`config.mk`:
```
export PLATFORM = asap7
export DESIGN_NAME = mem_access_unit
export DESIGN_NICKNAME = d
export VERILOG_FILES = /design/src/rtl/mem_access_unit.sv
export SDC_FILE = /design/constraint.sdc
export NUM_CORES = 1
export LEC_CHECK = 0
export BUFFER_PORTS_ARGS = -buffer_cell BUFx2_ASAP7_75t_R
export CAP_MARGIN = 20
export CORE_AREA = 0.5 0.5 19.5 23.4
export CORNER = BC
export CTS_CLUSTER_SIZE = 40
export DETAILED_ROUTE_END_ITERATION = 12
export DIE_AREA = 0 0 20 23.9
export PLACE_DENSITY = 0.47
export REMOVE_ABC_BUFFERS = 1
export SLEW_MARGIN = 5
export SYNTH_ARGS = -nofsm -noshare
export SYNTH_HDL_FRONTEND = slang
export SYNTH_SLANG_ARGS = --single-unit
```
`constraint.sdc`:
```
# times in ps, capacitances in fF
create_clock -name clk -period 350 [get_ports clk]
set_clock_uncertainty 5 [all_clocks]
set_input_delay 52.5 -clock clk [delete_from_list [all_inputs] [get_ports clk]]
set_output_delay 52.5 -clock clk [all_outputs]
set_load 3 [all_outputs]
```
`src/rtl/mem_access_unit.sv`:
```
// RV32I load/store access unit: address generation, alignment/funct3 checks,
// lane masking and replication, load extraction and a bounded wait for read data.
module mem_access_unit #(
  parameter int unsigned TIMEOUT_CYCLES = 16
) (
  input  logic        clk,
  input  logic        reset,
  input  logic        req_valid,
  output logic        req_ready,
  input  logic        req_store,
  input  logic [2:0]  req_funct3,
  input  logic [31:0] req_base,
  input  logic [31:0] req_offset,
  input  logic [31:0] req_store_data,
  output logic        resp_valid,
  output logic [31:0] resp_load_data,
  output logic [1:0]  resp_err,
  output logic [31:0] mem_addr,
  output logic [3:0]  mem_mask,
  output logic        mem_enable,
  output logic        mem_cmd,
  output logic [31:0] mem_write_data,
  input  logic [31:0] mem_load_data,
  input  logic        mem_valid
);

  localparam logic [1:0] S_IDLE   = 2'd0;
  localparam logic [1:0] S_ACCESS = 2'd1;
  localparam logic [1:0] S_RESP   = 2'd2;

  localparam logic MEM_CMD_READ  = 1'b0;
  localparam logic MEM_CMD_WRITE = 1'b1;

  localparam logic [1:0] ERR_OK      = 2'b00;
  localparam logic [1:0] ERR_MISALGN = 2'b01;
  localparam logic [1:0] ERR_ILLEGAL = 2'b10;
  localparam logic [1:0] ERR_TIMEOUT = 2'b11;

  localparam logic [7:0] LAST_WAIT = 8'(TIMEOUT_CYCLES - 1);

  logic [1:0]  state;
  logic [31:0] addr;
  logic [31:0] store_data;
  logic        store;
  logic [2:0]  funct3;
  logic [7:0]  count;

  logic [31:0] req_addr;
  logic        illegal_req;
  logic        misaligned_req;
  logic [3:0]  lane_mask;
  logic [31:0] lane_data;
  logic [31:0] shifted;
  logic [31:0] load_ext;

  // Checks are made on the raw request so an error response needs no extra cycle.
  always_comb begin
    req_addr    = req_base + req_offset;
    illegal_req = req_store ? (req_funct3[2] || (req_funct3[1:0] == 2'b11))
                            : ((req_funct3 == 3'b011) || (req_funct3[2:1] == 2'b11));
    misaligned_req = ((req_funct3[1:0] == 2'b01) && req_addr[0]) ||
                     ((req_funct3[1:0] == 2'b10) && (req_addr[1:0] != 2'b00));
  end

  always_comb begin
    lane_mask = 4'b1111;
    lane_data = store_data;
    case (funct3[1:0])
      2'b00: begin
        lane_mask = 4'b0001 << addr[1:0];
        lane_data = {4{store_data[7:0]}};
      end
      2'b01: begin
        lane_mask = 4'b0011 << addr[1:0];
        lane_data = {2{store_data[15:0]}};
      end
      default: ;
    endcase
  end

  always_comb begin
    shifted  = mem_load_data >> {addr[1:0], 3'b000};
    load_ext = shifted;
    case (funct3)
      3'b000:  load_ext = {{24{shifted[7]}}, shifted[7:0]};
      3'b100:  load_ext = {24'd0, shifted[7:0]};
      3'b001:  load_ext = {{16{shifted[15]}}, shifted[15:0]};
      3'b101:  load_ext = {16'd0, shifted[15:0]};
      default: load_ext = shifted;
    endcase
  end

  // The memory bus is only non-zero while an access is in flight.
  always_comb begin
    req_ready      = (state == S_IDLE);
    resp_valid     = (state == S_RESP);
    mem_enable     = (state == S_ACCESS);
    mem_addr       = mem_enable ? addr : 32'd0;
    mem_mask       = mem_enable ? lane_mask : 4'd0;
    mem_cmd        = (mem_enable && store) ? MEM_CMD_WRITE : MEM_CMD_READ;
    mem_write_data = mem_enable ? lane_data : 32'd0;
  end

  always_ff @(posedge clk or negedge reset) begin
    if (!reset) begin
      state          <= S_IDLE;
      addr           <= 32'd0;
      store_data     <= 32'd0;
      store          <= 1'b0;
      funct3         <= 3'd0;
      count          <= 8'd0;
      resp_load_data <= 32'd0;
      resp_err       <= ERR_OK;
    end else begin
      case (state)
        S_IDLE: begin
          if (req_valid) begin
            addr       <= req_addr;
            store      <= req_store;
            funct3     <= req_funct3;
            store_data <= req_store_data;
            count      <= 8'd0;
            if (illegal_req) begin
              state          <= S_RESP;
              resp_err       <= ERR_ILLEGAL;
              resp_load_data <= 32'd0;
            end else if (misaligned_req) begin
              state          <= S_RESP;
              resp_err       <= ERR_MISALGN;
              resp_load_data <= 32'd0;
            end else begin
              state <= S_ACCESS;
            end
          end
        end
        S_ACCESS: begin
          if (store) begin
            state          <= S_RESP;
            resp_err       <= ERR_OK;
            resp_load_data <= 32'd0;
          end else if (mem_valid) begin
            state          <= S_RESP;
            resp_err       <= ERR_OK;
            resp_load_data <= load_ext;
          end else if (count == LAST_WAIT) begin
            state          <= S_RESP;
            resp_err       <= ERR_TIMEOUT;
            resp_load_data <= 32'd0;
          end else begin
            count <= count + 8'd1;
          end
        end
        default: state <= S_IDLE;
      endcase
    end
  end

endmodule

```
; ---- Yosys cells after proc, flatten, opt, wreduce, memory -nomap -nowiden
; Index checks and enable logic that the tools add are counted.
[op_classes]
n_addsub = 2
n_eq_ne = 18
n_shift = 3
n_mux = 34
reduce_logical = 15
[ops]
columns = operator, n
row1 = $mux 32, 8
row2 = $pmux 32 s2, 2
row3 = $pmux 32 s4, 1
row4 = $add 32x32->32, 1
row5 = $mux 8, 4
row6 = $shr 32x5->32, 1
row7 = $mux 2, 12
row8 = $pmux 8 s2, 1
row9 = $add 8x1->8 const B, 1
row10 = $eq 2x2->1 const B, 4
row11 = $eq 8x4->1 const B, 1
row12 = $ne 2x2->1 const B, 4
row13 = $pmux 2 s2, 2
row14 = $pmux 4 s2, 1
row15 = $eq 2x1->1 const B, 3
row16 = $eq 3x3->1 const B, 2
row17 = $reduce_and 5->1, 1
row18 = $logic_not 2->1, 2
row19 = $mux 4, 1
row20 = $ne 4x1->1 const B, 1
row21 = $reduce_and 2->1, 2
row22 = $reduce_and 4->1, 1
row23 = $reduce_bool 2->1, 2
row24 = $shl 1x2->4 const A, 1
row25 = other kinds (8), 13
[totals]
reg_bits = 112
input_bits = 136
word_cells = 80

; ---- Logic depth before layout (Yosys ltp)
[logic_depth]
word_depth = 8
ltp_mapped = 10
ltp_nobuf = 10

; ---- Worst setup path after synthesis
; Ideal clock, no wire load.
[synth_path]
path_kind = input to register
start = input req_base[0]
end = register resp_err[1]
setup_ps = 15.1
arrival_time_ps = 240.5
path_slack_ps = 89.4
cell_stages = 10
cell_sequence = AND2x2 FAx1 NOR2x1 OAI22x1 AND2x2 OAI21x1 NAND3x2 INVx3 OA211x2 AOI21x1
[synth_via]
elab_chain_cells = 6
elab_cells_between_ends = 7
[synth_rtl]
columns = item, line
row1 = start: declaration, 12  ; input logic [31:0] req_base,
row2 = $add 32x32->32 (*), 58  ; req_addr = req_base + req_offset;
row3 = $reduce_bool 2->1, 62  ; ((req_funct3[1:0] == 2'b10) && (req_addr[1:0] != 2'b00));
row4 = $logic_and 1x1->1, 62
row5 = $logic_or 1x1->1 (*), 61  ; misaligned_req = ((req_funct3[1:0] == 2'b01) && req_addr[0]) ||
row6 = $ne 3x1->1 (no line) (*), n/a
row7 = $reduce_and 4->1 (no line) (*), n/a
row8 = end signal: assignment, 113  ; resp_err <= ERR_OK;
row9 = end signal: assignment, 125  ; resp_err <= ERR_ILLEGAL;
row10 = end signal: assignment, 129  ; resp_err <= ERR_MISALGN;
row11 = end: declaration, 17  ; output logic [1:0] resp_err,
; Mark *: on every way between the ends. The rest lies on a longest branch, timed or not.
; A chain may end at the register's enable or synchronous reset.

; ---- Final worst setup path
[layout_path]
start = register state[0]
end = output mem_write_data[15]
[layout_via]
elab_chain_cells = 2
[layout_rtl]
columns = item, line
row1 = start: declaration, 41  ; logic [1:0] state;
row2 = start signal: assignment, 106  ; state <= S_IDLE;
row3 = start signal: assignment, 124  ; state <= S_RESP;
row4 = start signal: assignment, 128  ; state <= S_RESP;
row5 = $eq 2x1->1, 97  ; mem_enable = (state == S_ACCESS);
row6 = $mux 32, 101  ; mem_write_data = mem_enable ? lane_data : 32'd0;
row7 = end: declaration, 22  ; output logic [31:0] mem_write_data,
; Every way passes these cells.

==> summary.txt <==
final instance area -> 155 um2
leading area contributor after synthesis -> DFFASRHQNx1
sw power -> 0.00109 W
synth unique cells -> 44
Vias -> 10213
total wire length -> 3460 um
drt wl/cell -> 2.37 um
clk buf depth -> 2
startpoint types -> flip-flop
post-DP HPWL -> 2710 um
overall power -> 0.00256 W
Slew Viols, Final -> 0
core box area -> 430 um2
I/O pins -> 242
share of layout cells above drive strength 1 -> 0.437
FP Rows -> 84
Overall Global Routing Usage -> 0.0877
sequential share of power -> 0.322
switching part of the total -> 0.427
CP max-delay cell -> DFFASRHQNx1
Final ANT Viol Nets -> 0
top cell type's share of synthesized area -> 0.333
Layout area overhead -> 22.0%
Pint -> 0.00147 W
Most used DFF post-synth -> DFFASRHQNx1
# fillers -> 2275
Worst-path clk slew -> 17 ps
total gr overflow -> 0
Worst IR Drop VDD -> 3.88 mV
Final nets -> 1428
Post-CTS Setup Inserts -> 0
Multi-input gate area -> 78.1 um2
DR DRC count -> 0
Synth warnings -> 1
# hold bufs at CTS -> 0
Max Fanout on Critical Path -> 24
Leak -> 85.0 nW
wire length on M2 -> 1400 um
sequential element share of the synthesized area -> 0.333
Post-synth ARST share -> 1.00
Vias/cell -> 6.98
max capacitance violation total -> 0
Worst slew margin -> 0.525
# placed instances -> 1448
actual slew at the worst max-slew pin -> 152 ps
setup tns final -> 0 ps
PwrDens -> 16400 nW/um2
critical path type -> reg2out
Comb pwr share -> 0.552
clock root cell -> BUFx8
die width -> 20 um
final hold vios -> 0
Crit. End Element -> primary output
Layout Cells excl Fill -> 1464
crit-path max cell delay -> 56 ps
Initial DRC Count -> 156
CTS Buf Count -> 9
status -> finished, final reports clean
global-route wire length before repair -> 5200 um
post_cts resized -> 0
Placed Area -> 153 um2
Final min period -> 312 ps
RSZ-0062 raised after global routing -> no
final worst path period share -> 0.892
clock sink count -> 112
top post-synthesis cells by area -> DFFASRHQNx1 33%, AO21x1 8.2%, AND2x2 6.5%
commonest non-fill, non-tap cells in the layout -> 240 x BUFx2, 120 x AO21x1, 112 x DFFASRHQNx1, 112 x TIEHIx1, 95 x AND2x2
M4 wire length -> 201 um
M3 wire length -> 1770 um
drt pass-1 iters -> 4
largest net degree at the start of global routing -> 50
H-tree Lvls -> 3
vias in the first global route -> 9578
HP Class -> in2async
Clk Latency, worst-skew pair -> 45 ps
Syn Inst Count -> 959
crit path DAT -> 255 ps
DIE HEIGHT -> 23.9 um
commonest non-fill, non-tap cell in the layout -> BUFx2
CP required -> 293 ps
part of the power in the clock network -> 0.126
GP Congestion -> 0.552
Yosys reg bits -> 112
PortBufs -> 241
Post-Syn Area per Cell -> 0.133 um2
CTS tree -> built
maximum clock frequency -> 3200 MHz
Initial Utilization -> 0.296
cell area after synthesis -> 127 um2
antenna cells -> 0
storage element area -> 42.5 um2
setup violators final -> 0
die area -> 478 um2
worst path cell trace -> INVx2 > NAND2x1 > INVx1 > BUFx3 > OA211x2 > BUFx2
==> worst paths after layout <==
check	start	to	slack, ps	depth (start not counted)
worst max-delay path	state[0]	mem_write_data[15]	38	6
worst min-delay path	reset	store_data[23]	11	1
worst max register to register	state[0]	resp_load_data[14]	76	7
worst min register to register	count[3]	count[3]	34	1
max in group asynchronous	reset	resp_load_data[9]	230	2
min in group clk	req_store_data[26]	store_data[26]	13	2
==> synthesized netlist by cell type (4+ instances only) <==
cell           n
AO32x1         5
OR3x1         14
BUFx2         48
AO211x2        4
XOR2x2        40
OAI21x1       24
AOI21x1       23
AO22x1        39
NAND2x1       61
DFFASRHQNx1  112
AND3x1        31
OR2x2         19
AND4x1        17
AND2x2        95
MAJx2         22
NOR2x1        80
OAI22x1        4
NAND3x1        4
AO221x1        9
OA211x2       44
OA21x2        30
AO31x2         6
INVx1         65
XNOR2x2       14
AO21x1       120
OA31x2         4
==> layout make-up <==
cell class,count,area share
Multi-Input combinational cell,728,0.503
Sequential cell,112,0.273
Timing Repair Buffer,261,0.126
Tap cell,168,0.0315
Tie cell,112,0.0315
Inverter,67,0.0191
Clock buffer,9,0.0101
Clock inverter,7,0.00563
==> metal layers <==
metal	share of wire	GRT usage	vias to the layer above
M7	0	0	-
M6	0	0	0
M5	0.028	0.0211	0
M4	0.058	0.0211	124
M3	0.51	0.189	449
M2	0.40	0.193	5743
M1	-	-	3897
==> registers in the layout (all words and copies together), names as in the netlist <==
| register | flops |
|---|---|
| addr | 32 |
| count | 8 |
| funct3 | 3 |
| resp_err | 2 |
| resp_load_data | 32 |
| state | 2 |
| store | 1 |
| store_data | 32 |
==> critical path: cells and delay by family, from the launching register on <==
family / cells / cell delay (ps)
buffers and inverters: 4 / 92
AOI/OAI and AO/OA: 1 / 38
and+or+nand+nor: 1 / 15
DFF: 1 / 56
==> metrics by stage <==
step | hold WS [ps] | util | worst slack (ps)
finish | 11.4 | 0.361 | 37.6
global route | 8.75 | 0.361 | 22.7
CTS | 10.0 | 0.361 | 34.0
detailed placement | 34.3 | 0.356 | 36.1
global placement | 34.5 | 0.356 | 39.1
floorplan | 30.6 | - | -90.3
==> logic make-up after synthesis <==
family | synth area share
adder cells (fa/ha/maj) | 0.0243
other | 0.000343
XOR/XNOR | 0.0680
buffers and inverters | 0.0533
flip-flops | 0.333
AO/OA/AOI/OAI | 0.285
AND/OR/NAND/NOR | 0.235
==> power groups by stage <==
stage | Sequential [W] | Combinational (W) | Clock, W
2_1_floorplan | 0.000861 | 0.00109 | 0
3_3_place_gp | 0.000837 | 0.00142 | 0
3_5_place_dp | 0.000837 | 0.00142 | 0
4_1_cts | 0.000826 | 0.00142 | 0.000329
5_1_grt | 0.000835 | 0.00149 | 0.000343
6_report | 0.000824 | 0.00141 | 0.000322
Power figures use the tool's default switching activity.
